===== src/rtl/hazard_pkg.sv =====
// hazard_pkg
// Shared types and constants for the pipeline hazard controller.
//   hz_state_t : memory-wait sequencer states (RUN, WAIT, TIMEOUT)
//   FWD_*      : execute-stage operand forward selects
//   RES_LOAD   : result-source encoding that marks a load in E
package hazard_pkg;

  typedef enum logic [1:0] {
    RUN     = 2'b00,
    WAIT    = 2'b01,
    TIMEOUT = 2'b10
  } hz_state_t;

  localparam logic [1:0] FWD_RF  = 2'b00;
  localparam logic [1:0] FWD_MEM = 2'b10;
  localparam logic [1:0] FWD_WB  = 2'b01;

  localparam logic [1:0] RES_LOAD = 2'b01;

endpackage


===== src/rtl/hazard_ctrl_forward_unit.sv =====
// forward_unit
// Combinational forward select for one execute-stage source operand.
// Ports:
//   rs          : source register read in E
//   rd_m, rd_w  : destination registers in M and W
//   reg_write_m : M will write rd_m
//   reg_write_w : W will write rd_w
//   sel         : FWD_MEM, FWD_WB or FWD_RF
module forward_unit
  import hazard_pkg::*;
#(
  parameter int REG_ADDR_WIDTH = 5
) (
  input  logic [REG_ADDR_WIDTH-1:0] rs,
  input  logic [REG_ADDR_WIDTH-1:0] rd_m,
  input  logic [REG_ADDR_WIDTH-1:0] rd_w,
  input  logic                      reg_write_m,
  input  logic                      reg_write_w,
  output logic [1:0]                sel
);

  // The younger result in M wins over W; x0 never carries a hazard.
  always_comb begin
    sel = FWD_RF;
    if (reg_write_m && (rd_m != '0) && (rd_m == rs)) begin
      sel = FWD_MEM;
    end else if (reg_write_w && (rd_w != '0) && (rd_w == rs)) begin
      sel = FWD_WB;
    end
  end

endmodule


===== src/rtl/hazard_ctrl.sv =====
// hazard_ctrl
// Hazard and sequencing controller for the five-stage core: stall/flush
// controls for the pipeline registers, ALU operand forward selects, a
// data-memory wait sequencer with sticky timeout, and a stall-cycle counter.
//
// Build option HAZARD_FWD_EN:
//   defined   - forwarding from M/W into E; only load-use stalls.
//   undefined - forward selects tied to FWD_RF; any D source matching a
//               writing rdE/rdM stalls like a load-use (W is covered by the
//               register file writing on the falling edge).
//
// Ports:
//   clk_i, rst_i                  clock, async active-high reset
//   rs1D_i, rs2D_i                decode-stage sources
//   rs1E_i, rs2E_i, rdE_i         execute-stage sources / destination
//   rdM_i, rdW_i                  memory / writeback destinations
//   reg_write{E,M,W}_i            register-write enables per stage
//   result_srcE_i                 result select in E (RES_LOAD = load)
//   pc_srcE_i                     taken branch/jump resolved in E
//   mem_accessM_i, mem_ready_i    data-memory access in M / completion
//   forward_aE_o, forward_bE_o    ALU operand forward selects
//   stall{F,D,E,M}_o              hold the register feeding that stage
//   flush{D,E,W}_o                bubble into that stage's register
//   mem_timeout_o                 sticky data-memory timeout
//   stall_count_o                 saturating count of stalled cycles
module hazard_ctrl
  import hazard_pkg::*;
#(
  parameter int REG_ADDR_WIDTH  = 5,
  parameter int MAX_WAIT_CYCLES = 16,
  parameter int PERF_WIDTH      = 32
) (
  input  logic                      clk_i,
  input  logic                      rst_i,
  input  logic [REG_ADDR_WIDTH-1:0] rs1D_i,
  input  logic [REG_ADDR_WIDTH-1:0] rs2D_i,
  input  logic [REG_ADDR_WIDTH-1:0] rs1E_i,
  input  logic [REG_ADDR_WIDTH-1:0] rs2E_i,
  input  logic [REG_ADDR_WIDTH-1:0] rdE_i,
  input  logic [REG_ADDR_WIDTH-1:0] rdM_i,
  input  logic [REG_ADDR_WIDTH-1:0] rdW_i,
  input  logic                      reg_writeE_i,
  input  logic                      reg_writeM_i,
  input  logic                      reg_writeW_i,
  input  logic [1:0]                result_srcE_i,
  input  logic                      pc_srcE_i,
  input  logic                      mem_accessM_i,
  input  logic                      mem_ready_i,
  output logic [1:0]                forward_aE_o,
  output logic [1:0]                forward_bE_o,
  output logic                      stallF_o,
  output logic                      stallD_o,
  output logic                      stallE_o,
  output logic                      stallM_o,
  output logic                      flushD_o,
  output logic                      flushE_o,
  output logic                      flushW_o,
  output logic                      mem_timeout_o,
  output logic [PERF_WIDTH-1:0]     stall_count_o
);

  localparam int WAIT_W = $clog2(MAX_WAIT_CYCLES + 1);
  localparam logic [WAIT_W-1:0] WAIT_LAST = WAIT_W'(MAX_WAIT_CYCLES - 1);

  hz_state_t         state;
  logic [WAIT_W-1:0] wait_count;
  logic [1:0]        fwd_a;
  logic [1:0]        fwd_b;
  logic              load_use;
  logic              data_hazard;
  logic              mem_stall;
  logic              hz_stall;
  logic              redirect;
  logic              any_stall;

  forward_unit #(.REG_ADDR_WIDTH(REG_ADDR_WIDTH)) u_fwd_a (
    .rs          (rs1E_i),
    .rd_m        (rdM_i),
    .rd_w        (rdW_i),
    .reg_write_m (reg_writeM_i),
    .reg_write_w (reg_writeW_i),
    .sel         (fwd_a)
  );

  forward_unit #(.REG_ADDR_WIDTH(REG_ADDR_WIDTH)) u_fwd_b (
    .rs          (rs2E_i),
    .rd_m        (rdM_i),
    .rd_w        (rdW_i),
    .reg_write_m (reg_writeM_i),
    .reg_write_w (reg_writeW_i),
    .sel         (fwd_b)
  );

  assign load_use = (result_srcE_i == RES_LOAD) && (rdE_i != '0) &&
                    ((rdE_i == rs1D_i) || (rdE_i == rs2D_i));

`ifdef HAZARD_FWD_EN
  assign data_hazard  = load_use;
  assign forward_aE_o = rst_i ? FWD_RF : fwd_a;
  assign forward_bE_o = rst_i ? FWD_RF : fwd_b;
`else
  // Without forwarding every in-flight E/M writer must reach the register
  // file before D may read it.
  assign data_hazard = load_use ||
    (reg_writeE_i && (rdE_i != '0) && ((rdE_i == rs1D_i) || (rdE_i == rs2D_i))) ||
    (reg_writeM_i && (rdM_i != '0) && ((rdM_i == rs1D_i) || (rdM_i == rs2D_i)));
  assign forward_aE_o = FWD_RF;
  assign forward_bE_o = FWD_RF;
`endif

  // Controls are forced idle while reset is held so the pipeline sees a
  // clean state even if the memory side is still mid-access.
  assign mem_stall = !rst_i &&
                     (((state == RUN) && mem_accessM_i && !mem_ready_i) ||
                      ((state == WAIT) && !mem_ready_i) ||
                      (state == TIMEOUT));

  // A memory freeze dominates everything; a redirect cancels the load-use
  // stall since the stalled instruction is being squashed anyway.
  assign hz_stall = !rst_i && data_hazard && !pc_srcE_i && !mem_stall;
  assign redirect = !rst_i && pc_srcE_i && !mem_stall;

  assign stallF_o = mem_stall || hz_stall;
  assign stallD_o = mem_stall || hz_stall;
  assign stallE_o = mem_stall;
  assign stallM_o = mem_stall;
  assign flushW_o = mem_stall;
  assign flushD_o = redirect;
  assign flushE_o = redirect || hz_stall;

  assign any_stall = stallF_o || stallD_o || stallE_o || stallM_o;

  // Memory-wait sequencer: wait_count holds the number of stalled cycles of
  // the current access, so the access that would exceed MAX_WAIT_CYCLES
  // lands in TIMEOUT, which only reset leaves.
  always_ff @(posedge clk_i or posedge rst_i) begin
    if (rst_i) begin
      state         <= RUN;
      wait_count    <= '0;
      mem_timeout_o <= 1'b0;
    end else begin
      case (state)
        RUN: begin
          if (mem_accessM_i && !mem_ready_i) begin
            if (MAX_WAIT_CYCLES <= 1) begin
              state         <= TIMEOUT;
              mem_timeout_o <= 1'b1;
            end else begin
              state      <= WAIT;
              wait_count <= WAIT_W'(1);
            end
          end
        end
        WAIT: begin
          if (mem_ready_i) begin
            state      <= RUN;
            wait_count <= '0;
          end else if (wait_count >= WAIT_LAST) begin
            state         <= TIMEOUT;
            wait_count    <= WAIT_W'(MAX_WAIT_CYCLES);
            mem_timeout_o <= 1'b1;
          end else begin
            wait_count <= wait_count + WAIT_W'(1);
          end
        end
        TIMEOUT: begin
          state <= TIMEOUT;
        end
        default: begin
          state <= RUN;
        end
      endcase
    end
  end

  // Saturating performance counter of stalled cycles.
  always_ff @(posedge clk_i or posedge rst_i) begin
    if (rst_i) begin
      stall_count_o <= '0;
    end else if (any_stall && (stall_count_o != '1)) begin
      stall_count_o <= stall_count_o + PERF_WIDTH'(1);
    end
  end

endmodule


===== config.mk =====
export PLATFORM = asap7
export DESIGN_NAME = hazard_ctrl
export DESIGN_NICKNAME = d
export VERILOG_FILES = /design/src/rtl/hazard_pkg.sv /design/src/rtl/hazard_ctrl_forward_unit.sv /design/src/rtl/hazard_ctrl.sv
export SDC_FILE = /design/constraint.sdc
export NUM_CORES = 1
export LEC_CHECK = 0
export BUFFER_PORTS_ARGS = -buffer_cell BUFx2_ASAP7_75t_R
export CAP_MARGIN = 10
export CORE_MARGIN = 2
export CORE_UTILIZATION = 45
export CORNER = BC
export DETAILED_ROUTE_END_ITERATION = 16
export MAX_ROUTING_LAYER = M5
export PLACE_DENSITY = 0.71
export SLEW_MARGIN = 25
export SYNTH_ARGS = -nofsm -noshare
export SYNTH_HDL_FRONTEND = slang
export SYNTH_SLANG_ARGS = --single-unit
export TNS_END_PERCENT = 20

===== constraint.sdc =====
# times in ps, capacitances in fF
create_clock -name clk_i -period 490 [get_ports clk_i]
set_input_delay 122.5 -clock clk_i [delete_from_list [all_inputs] [get_ports clk_i]]
set_output_delay 122.5 -clock clk_i [all_outputs]
set_load 5 [all_outputs]

===== asap7_excerpts/config.mk =====
# Excerpt of asap7/config.mk
# A value set with ?= is a default, which the design's own settings replace.
export DONT_USE_CELLS          = *x1p*_ASAP7* *xp*_ASAP7*
export DONT_USE_CELLS          += SDF* ICG*
export MIN_ROUTING_LAYER       ?= M2
export MIN_CLK_ROUTING_LAYER   ?= M4
export MAX_ROUTING_LAYER       ?= M7

===== asap7_excerpts/tech.lef =====
# Excerpt of asap7/lef/asap7_tech_1x_201209.lef
LAYER M1
  TYPE ROUTING ;
  DIRECTION VERTICAL ;
  PITCH 0.036 ;
  WIDTH 0.018 ;
END M1
LAYER M2
  TYPE ROUTING ;
  DIRECTION HORIZONTAL ;
  WIDTH 0.018 ;
  PITCH 0.045 0.036 ;
END M2
LAYER M3
  TYPE ROUTING ;
  DIRECTION VERTICAL ;
  PITCH 0.036 ;
  WIDTH 0.018 ;
END M3
LAYER M4
  TYPE ROUTING ;
  DIRECTION HORIZONTAL ;
  PITCH 0.048 ;
  WIDTH 0.024 ;
END M4
LAYER M5
  TYPE ROUTING ;
  DIRECTION VERTICAL ;
  PITCH 0.048 ;
  WIDTH 0.024 ;
END M5
LAYER M6
  TYPE ROUTING ;
  DIRECTION HORIZONTAL ;
  PITCH 0.064 ;
  WIDTH 0.032 ;
END M6
LAYER M7
  TYPE ROUTING ;
  DIRECTION VERTICAL ;
  PITCH 0.064 ;
  WIDTH 0.032 ;
  TYPE ROUTING ;
  DIRECTION VERTICAL ;
END M7
# Excerpt of asap7/lef/asap7sc7p5t_28_R_1x_220121a.lef
SITE asap7sc7p5t
  CLASS CORE ;
  SIZE 0.054 BY 0.270 ;
END asap7sc7p5t

===== asap7_excerpts/setRC.tcl =====
# Excerpt of asap7/setRC.tcl
# Resistance in kohm and capacitance in fF, per um of wire. Final timing uses extracted values instead.
set_layer_rc -layer M2 -resistance 4.62311E-02 -capacitance 1.84542E-01
set_layer_rc -layer M3 -resistance 3.63251E-02 -capacitance 1.53955E-01
set_layer_rc -layer M4 -resistance 2.03083E-02 -capacitance 1.89434E-01
set_layer_rc -layer M5 -resistance 1.93005E-02 -capacitance 1.71593E-01
set_layer_rc -layer M6 -resistance 1.18619E-02 -capacitance 1.76146E-01
set_layer_rc -layer M7 -resistance 1.25311E-02 -capacitance 1.47030E-01
set_wire_rc -signal -resistance 3.23151E-02 -capacitance 1.73323E-01
set_wire_rc -clock -resistance 5.13971E-02 -capacitance 1.44549E-01

===== asap7_excerpts/cells.lib =====
/* Parts of the Liberty data used for synthesis and timing (excerpt, values as in the source).
   Cells: for some kinds of gate, the type with the most instances after synthesis (run 1). Some
   cells of the worst setup path after layout (run 1) are included. Some of that path's arcs have
   their delay table, in full. Units and nominal conditions, the same in each file, are given once.
   Everything else is left out. */
/* asap7/lib/NLDM/asap7sc7p5t_INVBUF_RVT_FF_nldm_220122.lib.gz */
library (asap7sc7p5t_INVBUF_RVT_FF_nldm_211120) {
  delay_model : table_lookup;
  capacitive_load_unit (1,ff);
  leakage_power_unit : "1pW";
  time_unit : "1ps";
  voltage_unit : "1V";
  nom_temperature : 0;
  nom_voltage : 0.77;
  operating_conditions (PVT_0P77V_0C) {
    process : 1;
    temperature : 0;
    voltage : 0.77;
  }
  lu_table_template (delay_template_7x7_x1) {
    variable_1 : input_net_transition;
    variable_2 : total_output_net_capacitance;
  }
  cell (BUFx2_ASAP7_75t_R) {
    area : 0.0729;
    pin (Y) {
      direction : output;
      function : "A";
      max_capacitance : 92.16;
      timing () {
        related_pin : "A";
        timing_sense : positive_unate;
        timing_type : combinational;
        cell_rise (delay_template_7x7_x1) {
          index_1 ("5, 10, 20, 40, 80, 160, 320");
          index_2 ("1.44, 2.88, 5.76, 11.52, 23.04, 46.08, 92.16");
          values ( \
            "12.833, 15.1458, 19.2469, 27.0069, 42.2618, 72.6543, 133.354", \
            "14.375, 16.6819, 20.7855, 28.5441, 43.7948, 74.1835, 134.892", \
            "17.1077, 19.4002, 23.4934, 31.2509, 46.5124, 76.8973, 137.61", \
            "20.8177, 23.184, 27.2907, 35.1222, 50.3904, 80.7705, 141.482", \
            "25.6039, 28.1015, 32.3042, 40.0777, 55.4388, 85.8452, 146.558", \
            "31.6728, 34.398, 38.8072, 46.5747, 61.8341, 92.0182, 152.527", \
            "38.4882, 41.6179, 46.4592, 54.3858, 69.8277, 100.137, 160.306" \
          );
        }
      }
    }
    pin (A) {
      direction : input;
      capacitance : 0.577042;
    }
  }
  cell (INVx1_ASAP7_75t_R) {
    area : 0.04374;
    leakage_power () {
      value : 32.6162;
    }
    pin (Y) {
      direction : output;
      function : "!A";
      max_capacitance : 46.08;
      timing () {
        related_pin : "A";
        timing_sense : negative_unate;
        timing_type : combinational;
        cell_rise (delay_template_7x7_x1) {
          index_1 ("5, 10, 20, 40, 80, 160, 320");
          index_2 ("0.72, 1.44, 2.88, 5.76, 11.52, 23.04, 46.08");
          values ( \
            "5.14806, 7.10554, 10.9386, 18.4988, 33.611, 63.8098, 124.057", \
            "6.61307, 8.77241, 12.5882, 20.1878, 35.2695, 65.3812, 125.717", \
            "8.68634, 11.5546, 16.0743, 23.6779, 38.7117, 68.7532, 129.057", \
            "11.5826, 15.3862, 21.4407, 30.6086, 45.8807, 76.0423, 136.01", \
            "15.5679, 20.7902, 28.861, 41.2033, 59.6935, 89.9615, 149.886", \
            "21.3729, 28.3053, 39.0587, 55.8996, 80.5968, 117.616, 178.899", \
            "30.1036, 39.2435, 53.6985, 75.924, 109.691, 159.007, 233.942" \
          );
        }
      }
    }
    pin (A) {
      direction : input;
      capacitance : 0.683716;
    }
  }
}
/* asap7/lib/NLDM/asap7sc7p5t_OA_RVT_FF_nldm_211120.lib.gz */
library (asap7sc7p5t_OA_RVT_FF_nldm_211120) {
  cell (OA211x2_ASAP7_75t_R) {
    area : 0.11664;
    leakage_power () {
      value : 109.87;
    }
    pin (Y) {
      direction : output;
      function : "(A1 * B * C) + (A2 * B * C)";
      max_capacitance : 92.16;
    }
    pin (A1) {
      direction : input;
      capacitance : 0.541166;
    }
    pin (A2) {
      direction : input;
      capacitance : 0.570419;
    }
    pin (B) {
      direction : input;
      capacitance : 0.437017;
    }
    pin (C) {
      direction : input;
      capacitance : 0.447261;
    }
  }
}
/* asap7/lib/NLDM/asap7sc7p5t_SIMPLE_RVT_FF_nldm_211120.lib.gz */
library (asap7sc7p5t_SIMPLE_RVT_FF_nldm_250407) {
  cell (XNOR2x2_ASAP7_75t_R) {
    area : 0.16038;
    cell_leakage_power : 154.365;
    leakage_power () {
      value : 154.365;
    }
    pin (Y) {
      direction : output;
      function : "(A * B) + (!A * !B)";
      max_capacitance : 92.16;
    }
    pin (A) {
      direction : input;
      capacitance : 1.08224;
    }
    pin (B) {
      direction : input;
      capacitance : 1.01434;
    }
  }
}
/* asap7/lib/NLDM/asap7sc7p5t_SEQ_RVT_FF_nldm_220123.lib */
library (asap7sc7p5t_SEQ_RVT_FF_nldm_220123) {
  cell (DFFASRHQNx1_ASAP7_75t_R) {
    area : 0.37908;
    leakage_power () {
      value : 190.671;
    }
    pin (QN) {
      direction : output;
      function : "IQN";
      max_capacitance : 46.08;
    }
    pin (CLK) {
      direction : input;
      capacitance : 0.503152;
    }
    pin (D) {
      direction : input;
      capacitance : 0.623429;
    }
    pin (RESETN) {
      direction : input;
      capacitance : 0.802909;
    }
    pin (SETN) {
      direction : input;
      capacitance : 1.16446;
    }
    ff (IQN,IQNN) {
      clear : "!SETN";
      clocked_on : "CLK";
      next_state : "!D";
      preset : "!RESETN";
    }
  }
}

# The excerpt's cells in the synthesized netlist (run 1)
# synth_cell_usage
cell	n	area_um2
INVx1	50	2.187
DFFASRHQNx1	40	15.163
OA211x2	32	3.732
XNOR2x2	25	4.010
BUFx2	13	0.948
other types (23)	126	13.778
all cells	286	39.818

# Worst setup path after layout (run 1), arc by arc
# Loads are pin plus wire capacitance. Wire resistance can move a delay away from a plain table lookup.
# layout_path_start
path_kind	in2out
port_arrival_ps	122.5
# layout_path_arcs
cell	arc	edge_in_out	wire_delay_in_ps	input_transition_ps	fanout	load_fF	cell_delay_ps
BUFx2	A -> Y	rise -> rise	0.1	0.2	3	2.80	13.4
XNOR2x2	B -> Y	rise -> rise	0.2	11.6	1	1.00	21.4
AND5x1	E -> Y	rise -> rise	0.2	7.5	1	0.75	29.7
OA211x2	A2 -> Y	rise -> rise	0.1	12.3	1	0.82	19.5
OA21x2	A1 -> Y	rise -> rise	0.1	8.2	3	2.43	18.4
NOR2x1	A -> Y	rise -> fall	0.1	11.6	2	2.41	12.9
INVx1	A -> Y	fall -> rise	0.4	17.2	3	2.16	12.9
BUFx2	A -> Y	rise -> rise	0.2	17.2	1	5.37	21.9
# layout_capture
arrival_ps	274.6
required_time_ps	367.5
setup_slack_ps	92.9

==> impl_metrics.ini, run 1 <==
[logic_synthesis]
yosysWarnings = 1
ys_seq_area_frac = 0.3808
ys_seq_elements = 40
synthArstFlopShare = 1.000
synthCells = 286
synth_area_per_cell_sq_um = 0.1392
synthFlopType = DFFASRHQNx1
netlist_area_sq_um = 39.82
synth_cell_types = 28

[layout]
seqCellArea_sq_um = 15.16
drive_above_1_share = 0.3903
final_util = 0.5644
area_delta_synth_final_pct = 21.57
final_net_count = 436
num_antenna_cells = 0
multi_input_area_sq_um = 21.14
fillCellCount = 510

[setup_path]
crit_chain = BUFx2, XNOR2x2, AND5x1, OA211x2, OA21x2, NOR2x1, INVx1, BUFx2
worstSetupEndpointType = output pin
cpPeakStageDelay_ps = 30
arrival_ps = 275
critical_path_buf_inv_count = 3
cp_top_family = buffers and inverters
crit_type = in2out
crit_top_cell = BUFx2
required_ps = 368
critPathLaunchType = input port
path_max_fanout = 3
cpMaxStageDelayCell = AND5x1

[drt]
drc = 0
dr.pass1.iters = 3
drt-initial-drc-count = 112
routed_wl_um = 855
routed_via_density = 6.363
avgRoutedWirePerCell_um = 1.859
antenna_left = 0
vias = 2927

[sta]
worstMarginPinSlew_ps = 102.0
fin_tns_setup_ps = 0
maxSlewHeadroom = 0.6812
max_freq_ghz = 2.518
rsz0062_at_grt = false
timing.final.crit_share = 0.8104
period_minus_slack_ps = 397.1
hold_viol_final = 0
clock_skew_ps = 3.995
slew_violations = 0
setup_violations = 0

[clock_network]
insertion_delay_ps = 40
post_cts_resized = 0
htreeDepth = 2
numCtsBuffers = 5
tritoncts = done
root_buffer = BUFx2
cts_buffer_depth = 2
cts_setup_buffers = 0
clk_pin_slew_worst_paths_ps = 27
cts_hold_buf = 0
clock_sinks = 40

[run]
max_cap_violations = 0

[grt]
track_usage = 0.07520
grt.m3_usage = 0.1068
grt.overflow.total = 0
m2_usage = 0.1277
grt_pass1_wl_mm = 1.371
grt_pass1_vias = 2794
grt_use_m4 = 0.02823
grt_max_degree = 41
gr-max-usage-layer = M2

[floorplanning]
ioPinCount = 89
die_y_um = 13.41
dieWidth_um = 13.41
core_region_area_sq_um = 85.76
initial_utilization = 0.4643
die_area_sq_um = 179.7
rows = 34

[place]
gp_congestion = 0.6219
dpl.hpwl_um = 664.1
port_buffers = 68

[pwr]
power.total_uw = 270.5
power_density_nw_per_um2 = 5587
ir_drop_v = 0.001267
p_leak_nw = 30.74

[status]
status = completed

[min_path]
hold_class = reg2reg
[registers in the layout, indices dropped and copies added (netlist names)]
signal and flops:
mem_timeout_o 1, wait_count 5, state 2, stall_count_o 32
[logic make-up after synthesis]
group	Yosys count	synth area share
and+or+nand+nor	79	0.1889
buffers and inverters	65	0.08605
AOI/OAI and AO/OA	57	0.1622
xor gates and xnor gates	43	0.1798
DFF	40	0.3808
other	2	0.002197
[cell type report]
class | instances | area share
Multi-Input combinational cell | 179 | 0.4367
Sequential cell | 40 | 0.3133
Timing Repair Buffer | 71 | 0.1078
Inverter | 50 | 0.04518
Tap cell | 68 | 0.04096
Tie cell | 44 | 0.03976
Clock buffer | 7 | 0.01476
Clock inverter | 1 | 0.001506
[per-layer routing]
metal	vias to the layer above	routed length (um)	share of wire
M4	47	96	0.11
M3	184	392	0.46
M7	-	0	0
M2	1589	315	0.37
M5	0	50	0.058
M1	1107	-	-
M6	0	0	0
[report_power, final]
part / internal, mW / total, mW / switching, mW / leakage (nW)
sequential: 0.107 / 0.117 / 0.0103 / 4.82
combinational: 0.0369 / 0.0784 / 0.0415 / 25.4
clock: 0.0333 / 0.0749 / 0.0416 / 0.571
[worst paths after layout]
check,slack (ps),cells past startpoint,start,endpoint
worst max-delay path,93,8,rdE_i[0],stallD_o
worst min-delay path,38,1,mem_timeout_o,mem_timeout_o
worst max register to register,204,6,stall_count_o[1],stall_count_o[20]
worst min register to register,38,1,mem_timeout_o,mem_timeout_o
max in group asynchronous,345,3,rst_i,stall_count_o[6]
min in group asynchronous,110,3,rst_i,mem_timeout_o
[worst reg2reg max path, delay by kind of cell, from the launching register on]
| family | cells | stage delay [ps] |
|---|---|---|
| AOI/OAI and AO/OA | 1 | 44 |
| xor gates and xnor gates | 1 | 21 |
| DFF | 1 | 61 |
| and+or+nand+nor | 4 | 147 |
[synth_stat cells (5+ instances only)]
cell type / instances / share of area
INVx1: 50 / 0.055
DFFASRHQNx1: 40 / 0.38
OA211x2: 32 / 0.094
XNOR2x2: 25 / 0.10
XNOR2x1: 18 / 0.079
AND3x1: 15 / 0.033
BUFx2: 13 / 0.024
OR3x1: 13 / 0.029
AO21x1: 12 / 0.026
OR4x1: 10 / 0.026
AND2x2: 8 / 0.018
NAND2x1: 8 / 0.018
NOR2x1: 8 / 0.018
AND4x1: 5 / 0.013
[placed cells by master (no fill, tap or decap), drive strengths merged, types with 4 or more instances in the layout]
master / instances
TIELO: 4
OR4: 10
BUF: 78
XNOR2: 43
AND4: 5
NAND2: 8
DFFASRHQN: 40
AO21: 12
AND5: 4
TIEHI: 40
OAI21: 4
AND3: 15
NOR2: 8
OR3: 14
INV: 51
AND2: 8
OR5: 4
OA211: 32
[through the flow]
| step | instance area, sq um | hold WS [ps] | cells | setup WS, ps |
|---|---|---|---|---|
| after CTS | 48.41 | 38.39 | 460 | 94.49 |
| after detailed placement | 47.62 | 37.88 | 452 | 94.88 |
| after global routing | 48.41 | 39.88 | 460 | 89.51 |
| final | 48.41 | 38.49 | 460 | 92.90 |
| after floorplan | 41.66 | 36.03 | 328 | 8.028 |
| after global placement | 47.62 | 37.48 | 452 | 95.22 |
Note: power is estimated with default switching activity, not from simulation.
==> inputs of run 2 (changes only) <==
--- a/config.mk
+++ b/config.mk
@@ -5,6 +5,7 @@
 export SDC_FILE = /design/constraint.sdc
 export NUM_CORES = 1
 export LEC_CHECK = 0
+export ABC_AREA = 1
 export BUFFER_PORTS_ARGS = -buffer_cell BUFx2_ASAP7_75t_R
 export CAP_MARGIN = 10
 export CORE_MARGIN = 2
@@ -12,7 +13,7 @@
 export CORNER = BC
 export DETAILED_ROUTE_END_ITERATION = 16
 export MAX_ROUTING_LAYER = M5
-export PLACE_DENSITY = 0.71
+export PLACE_DENSITY = 0.72
 export SLEW_MARGIN = 25
 export SYNTH_ARGS = -nofsm -noshare
 export SYNTH_HDL_FRONTEND = slang
==> constraint.sdc (replaced) <==
# times in ps, capacitances in fF
create_clock -name clk_i -period 340 [get_ports clk_i]
set_input_delay 85 -clock clk_i [delete_from_list [all_inputs] [get_ports clk_i]]
set_output_delay 85 -clock clk_i [all_outputs]
set_load 5 [all_outputs]
==> impl_metrics.ini, run 2 <==
[drt]
drt-initial-drc-count = 39
avgRoutedWirePerCell_um = 1.607
dr_wl_m3_um = 441
dr_wl_m4_um = 119
antenna_left = 0
dr.pass1.iters = 4
routed_via_density = 5.630
vias = 3254
routed_wl_um = 929
m2Wirelength_um = 338
drc = 0

[run]
max_cap_violations = 0

[clock_network]
htreeDepth = 2
cts_hold_buf = 0
clock_sinks = 40
insertion_delay_ps = 41
tritoncts = done
root_buffer = BUFx2
numCtsBuffers = 5
clk_pin_slew_worst_paths_ps = 27
cts_buffer_depth = 2

[logic_synthesis]
synthFlopType = DFFASRHQNx1
ys_seq_area_frac = 0.3006
netlist_area_sq_um = 50.45
yosys.area.top_type = DFFASRHQNx1
ys_seq_elements = 40
synth_cell_types = 32
yosysWarnings = 1
netlist_top_cells_area = DFFASRHQNx1, NAND2x1, XOR2x2
post-synth-top-count-cell = NAND2x1
synth_common_cells = NAND2x1, INVx1, NOR2x1
synthCells = 393
synth_area_per_cell_sq_um = 0.1284
synthArstFlopShare = 1.000
synth_top_cell_area_share = 0.3006

[setup_path]
path_max_fanout = 4
critPathLaunchType = input port
crit_type = in2out
r2r_start = stall_count_o[6]
worstSetupEndpointType = output pin
required_ps = 255
crit_start = rdM_i[1]
arrival_ps = 239

[sta]
clock_skew_ps = 3.945
max_freq_ghz = 3.084
slew_violations = 0
setup_violations = 0
maxSlewHeadroom = 0.7064
hold_viol_final = 0
layout_setup_ws_ps = 15.73
worstMarginPinSlew_ps = 93.96
rsz0062_at_grt = false
timing.final.crit_share = 0.9537
fin_tns_setup_ps = 0
period_minus_slack_ps = 324.3

[pwr]
p_switching_uw = 301.5
seqPwrFrac = 0.304
p_comb_frac = 0.557
p_int_uw = 308.1
power_density_nw_per_um2 = 10270
ir_drop_v = 0.003597
swShare = 0.4946
p_clk_frac = 0.138
p_leak_nw = 32.97

[grt]
grt_max_degree = 41
grt.overflow.total = 0
grt_pass1_wl_mm = 1.539
grt_pass1_vias = 3265
track_usage = 0.07227

[min_path]
hp-start = stall_count_o[31]
hold_class = reg2reg

[place]
dpl.hpwl_um = 768.1
place_worst_setup_slack_ps = 15.11
gp_congestion = 0.5936
port_buffers = 68

[floorplanning]
die_area_sq_um = 212.8
die_y_um = 14.59
dieWidth_um = 14.59
rows = 38
initial_utilization = 0.4669
core_region_area_sq_um = 108.0
ioPinCount = 89

[layout]
largest_reg_flops = 32
final_net_count = 547
largestRegisters = stall_count_o (32), wait_count (5), state (2)
final_cell_mix = NAND2x1, BUFx2, INVx1
final_util = 0.5494
layout_commonest_cell = NAND2x1
drive_above_1_share = 0.3546
max_flop_register = stall_count_o
area_delta_synth_final_pct = 17.66
num_antenna_cells = 0

[status]
status = completed
## run 2: layout make-up
type | instances | area (sq um)
fill | 602 | 48.68
multi-input combinational | 277 | 31.17
sequential | 40 | 15.16
timing repair buffer | 74 | 5.657
inverter | 60 | 2.712
tap | 76 | 2.216
tie | 44 | 1.925
clock buffer | 5 | 0.3645
clock inverter | 2 | 0.1458
## run 2: cells by family after synthesis
| logic type | share of synthesized area |
|---|---|
| buf+inv | 0.07977 |
| compound gates | 0.09277 |
| flops | 0.3006 |
| other cells | 0.001734 |
| simple gates | 0.3850 |
| xor+xnor | 0.1402 |
## run 2: timing repair
action                                  4_1_cts  5_1_grt
endpoints found under the setup margin        0        2
gates resized for setup                       0        0
setup buffers                                 0        2
## run 2: stage by stage
stage	cells	hold WS (ps)	power (mW)	cell area, sq um
2_1_floorplan	435	40.78	0.4876	52.30
3_3_place_gp	569	42.38	0.5281	58.61
3_5_place_dp	569	43.17	0.5323	58.61
4_1_cts	576	43.38	0.6152	59.12
5_1_grt	578	43.92	0.6348	59.36
6_report	578	42.59	0.6096	59.36
## run 2: final timing paths
check	to	slack [ps]	cells past startpoint
worst min register to register	stall_count_o[31]	43	1
worst max register to register	stall_count_o[0]	91	8
worst max-delay path	flushE_o	16	10
min in group asynchronous	state[1]	73	3
worst min-delay path	stall_count_o[31]	43	1
max in group asynchronous	stall_count_o[19]	240	3
## run 2: routing by layer
metal  share of wire  global-route usage  up-vias
M6                 0                   -        0
M4              0.13             0.03443       30
M3              0.47              0.1082      142
M5             0.032             0.01742        0
M1                 -                   -     1348
M7                 0                   -        -
M2              0.36              0.1124     1734
## run 2: power groups by stage
stage	logic, mW	registers [mW]	clock network, mW
finish	0.340	0.186	0.0842
global route	0.356	0.187	0.0912
CTS	0.343	0.186	0.0864
detailed placement	0.342	0.190	0
global placement	0.339	0.189	0
floorplan	0.301	0.187	0
## run 2: worst max-delay path, stage by stage
cell     delay [ps]
BUFx2            16
XOR2x2           26
NOR2x1           13
NAND2x1          11
NOR2x1            9
OAI21x1          11
AOI21x1          15
BUFx6f           16
AO21x1           15
BUFx2            20
==> inputs of run 3 (changes only) <==
--- a/config.mk
+++ b/config.mk
@@ -13,7 +13,7 @@
 export CORNER = BC
 export DETAILED_ROUTE_END_ITERATION = 16
 export MAX_ROUTING_LAYER = M5
-export PLACE_DENSITY = 0.72
+export PLACE_DENSITY = 0.69
 export SLEW_MARGIN = 25
 export SYNTH_ARGS = -nofsm -noshare
 export SYNTH_HDL_FRONTEND = slang
==> constraint.sdc (replaced) <==
# times in ps, capacitances in fF
create_clock -name clk_i -period 325 [get_ports clk_i]
set_input_delay 81.25 -clock clk_i [delete_from_list [all_inputs] [get_ports clk_i]]
set_output_delay 81.25 -clock clk_i [all_outputs]
set_load 5 [all_outputs]
==> impl_metrics.ini, run 3 (synthesis gave the netlist of run 2 again) <==
[sta]
maxSlewHeadroom = 0.6205
fin_tns_setup_ps = 0
clock_skew_ps = 4.409
hold_slack_ps = 42.41
period_minus_slack_ps = 309.4
setup_violations = 0
max_freq_ghz = 3.232
hold_viol_final = 0
timing.final.crit_share = 0.9521
slew_violations = 0
rsz0062_at_grt = false
worstMarginPinSlew_ps = 121.4

[layout]
final_cell_mix = NAND2x1, BUFx2, INVx1
fillCellCount = 642
largestRegisters = stall_count_o (32), wait_count (5), state (2)
drive_above_1_share = 0.3546
seqCellArea_sq_um = 15.16
layout_commonest_cell = NAND2x1
final_util = 0.5528
largest_reg_flops = 32
final_net_count = 546
multi_input_area_sq_um = 31.17
max_flop_register = stall_count_o
num_antenna_cells = 0
area_delta_synth_final_pct = 18.38

[clock_network]
post_cts_resized = 0
cts_hold_buf = 0
clock_sinks = 40
clk_pin_slew_worst_paths_ps = 27
htreeDepth = 2
cts_setup_buffers = 0
cts_buffer_depth = 2
numCtsBuffers = 5
insertion_delay_ps = 41
root_buffer = BUFx2
tritoncts = done

[drt]
vias = 3283
dr_wl_m3_um = 440
routed_wl_um = 937
dr_wl_m4_um = 130
antenna_left = 0
drc = 0
routed_via_density = 5.680
dr.pass1.iters = 4
avgRoutedWirePerCell_um = 1.621
drt-initial-drc-count = 39
m2Wirelength_um = 340

[place]
gp_congestion = 0.5903
dpl.hpwl_um = 763.1
port_buffers = 68

[status]
status = completed

[floorplanning]
dieWidth_um = 14.59
die_y_um = 14.59
initial_utilization = 0.4669
ioPinCount = 89
core_region_area_sq_um = 108.0
die_area_sq_um = 212.8
rows = 38

[setup_path]
cp_top_family = flip-flops
critPathLaunchType = flop
r2r_start = stall_count_o[6]
path_max_fanout = 4
cpMaxStageDelayCell = DFFASRHQNx1
worstSetupEndpointType = output pin
r2r-end = stall_count_o[0]
cpPeakStageDelay_ps = 54
required_ps = 244
worst_r2r_path_depth = 8
crit_chain = INVx2, AOI21x1, NAND2x1, AND2x2, NOR2x1, INVx1, AOI21x1, NOR2x1, INVx1, BUFx2
arrival_ps = 228
crit_type = reg2out
ff2ff_setup_slack_ps = 82
critical_path_buf_inv_count = 4

[pwr]
power_density_nw_per_um2 = 11520
p_leak_nw = 33.29
ir_drop_v = 0.003164

[grt]
grt_pass1_wl_mm = 1.528
grt.overflow.total = 0
grt_pass1_vias = 3270
grt_max_degree = 41
track_usage = 0.07166

[min_path]
min_path_cells = 1
hp-start = stall_count_o[31]
hold_class = reg2reg
worstHoldEndpoint = stall_count_o[31]

[run]
max_cap_violations = 0
-- run 3: changes by cell type in the layout (fill, tap and decap cells not counted), sizes merged --
cell  previous run  this run
INV             62        60
BUF             79        81
-- run 3: worst max-delay path by stage --
stage / startpoint / endpoint / slack [ps] / cells after the start
6_report: state[0] / stallD_o / 16 / 10
5_1_grt: state[0] / stallD_o / 3 / 10
4_1_cts: state[0] / stallD_o / 13 / 10
3_5_place_dp: rdM_i[1] / stallD_o / 15 / 10
3_3_place_gp: rdM_i[1] / stallD_o / 16 / 10
2_1_floorplan: mem_ready_i / stallF_o / 16 / 10
-- run 3: area by class of cell --
type | instances | share of cell area
inverter | 60 | 0.04565
tie | 44 | 0.03223
timing repair buffer | 73 | 0.09229
multi-input combinational | 277 | 0.5220
clock buffer | 8 | 0.01685
tap | 76 | 0.03711
sequential | 40 | 0.2539
-- run 3: through the flow --
step	instances	area [sq um]	power, mW	setup slack [ps]
2_1_floorplan	435	52.31	0.5101	15.72
3_3_place_gp	570	58.71	0.5527	15.73
3_5_place_dp	570	58.71	0.5562	14.73
4_1_cts	578	59.72	0.6953	12.92
5_1_grt	578	59.72	0.7157	2.882
6_report	578	59.72	0.6882	15.55
-- run 3: report_power, final --
part	total [mW]	internal (mW)	switching, mW
logic	0.354	0.135	0.219
clock network	0.141	0.0763	0.0644
registers	0.194	0.163	0.0307
total	0.688	0.374	0.314
-- run 3: worst reg2reg max path, stage by stage, from the launching register on --
cell and delay (ps):
DFFASRHQNx1 60, NOR2x2 18, NAND2x2 17, NOR3x2 18, NAND3x2 19, NOR3x1 18
AOI21x1 15, BUFx6f 28, XOR2x2 35
-- run 3: routing by layer --
layer  share of wire  track usage
M7                 0            -
M6                 0            -
M5             0.028      0.01269
M4              0.14      0.03924
M3              0.47       0.1090
M2              0.36       0.1087
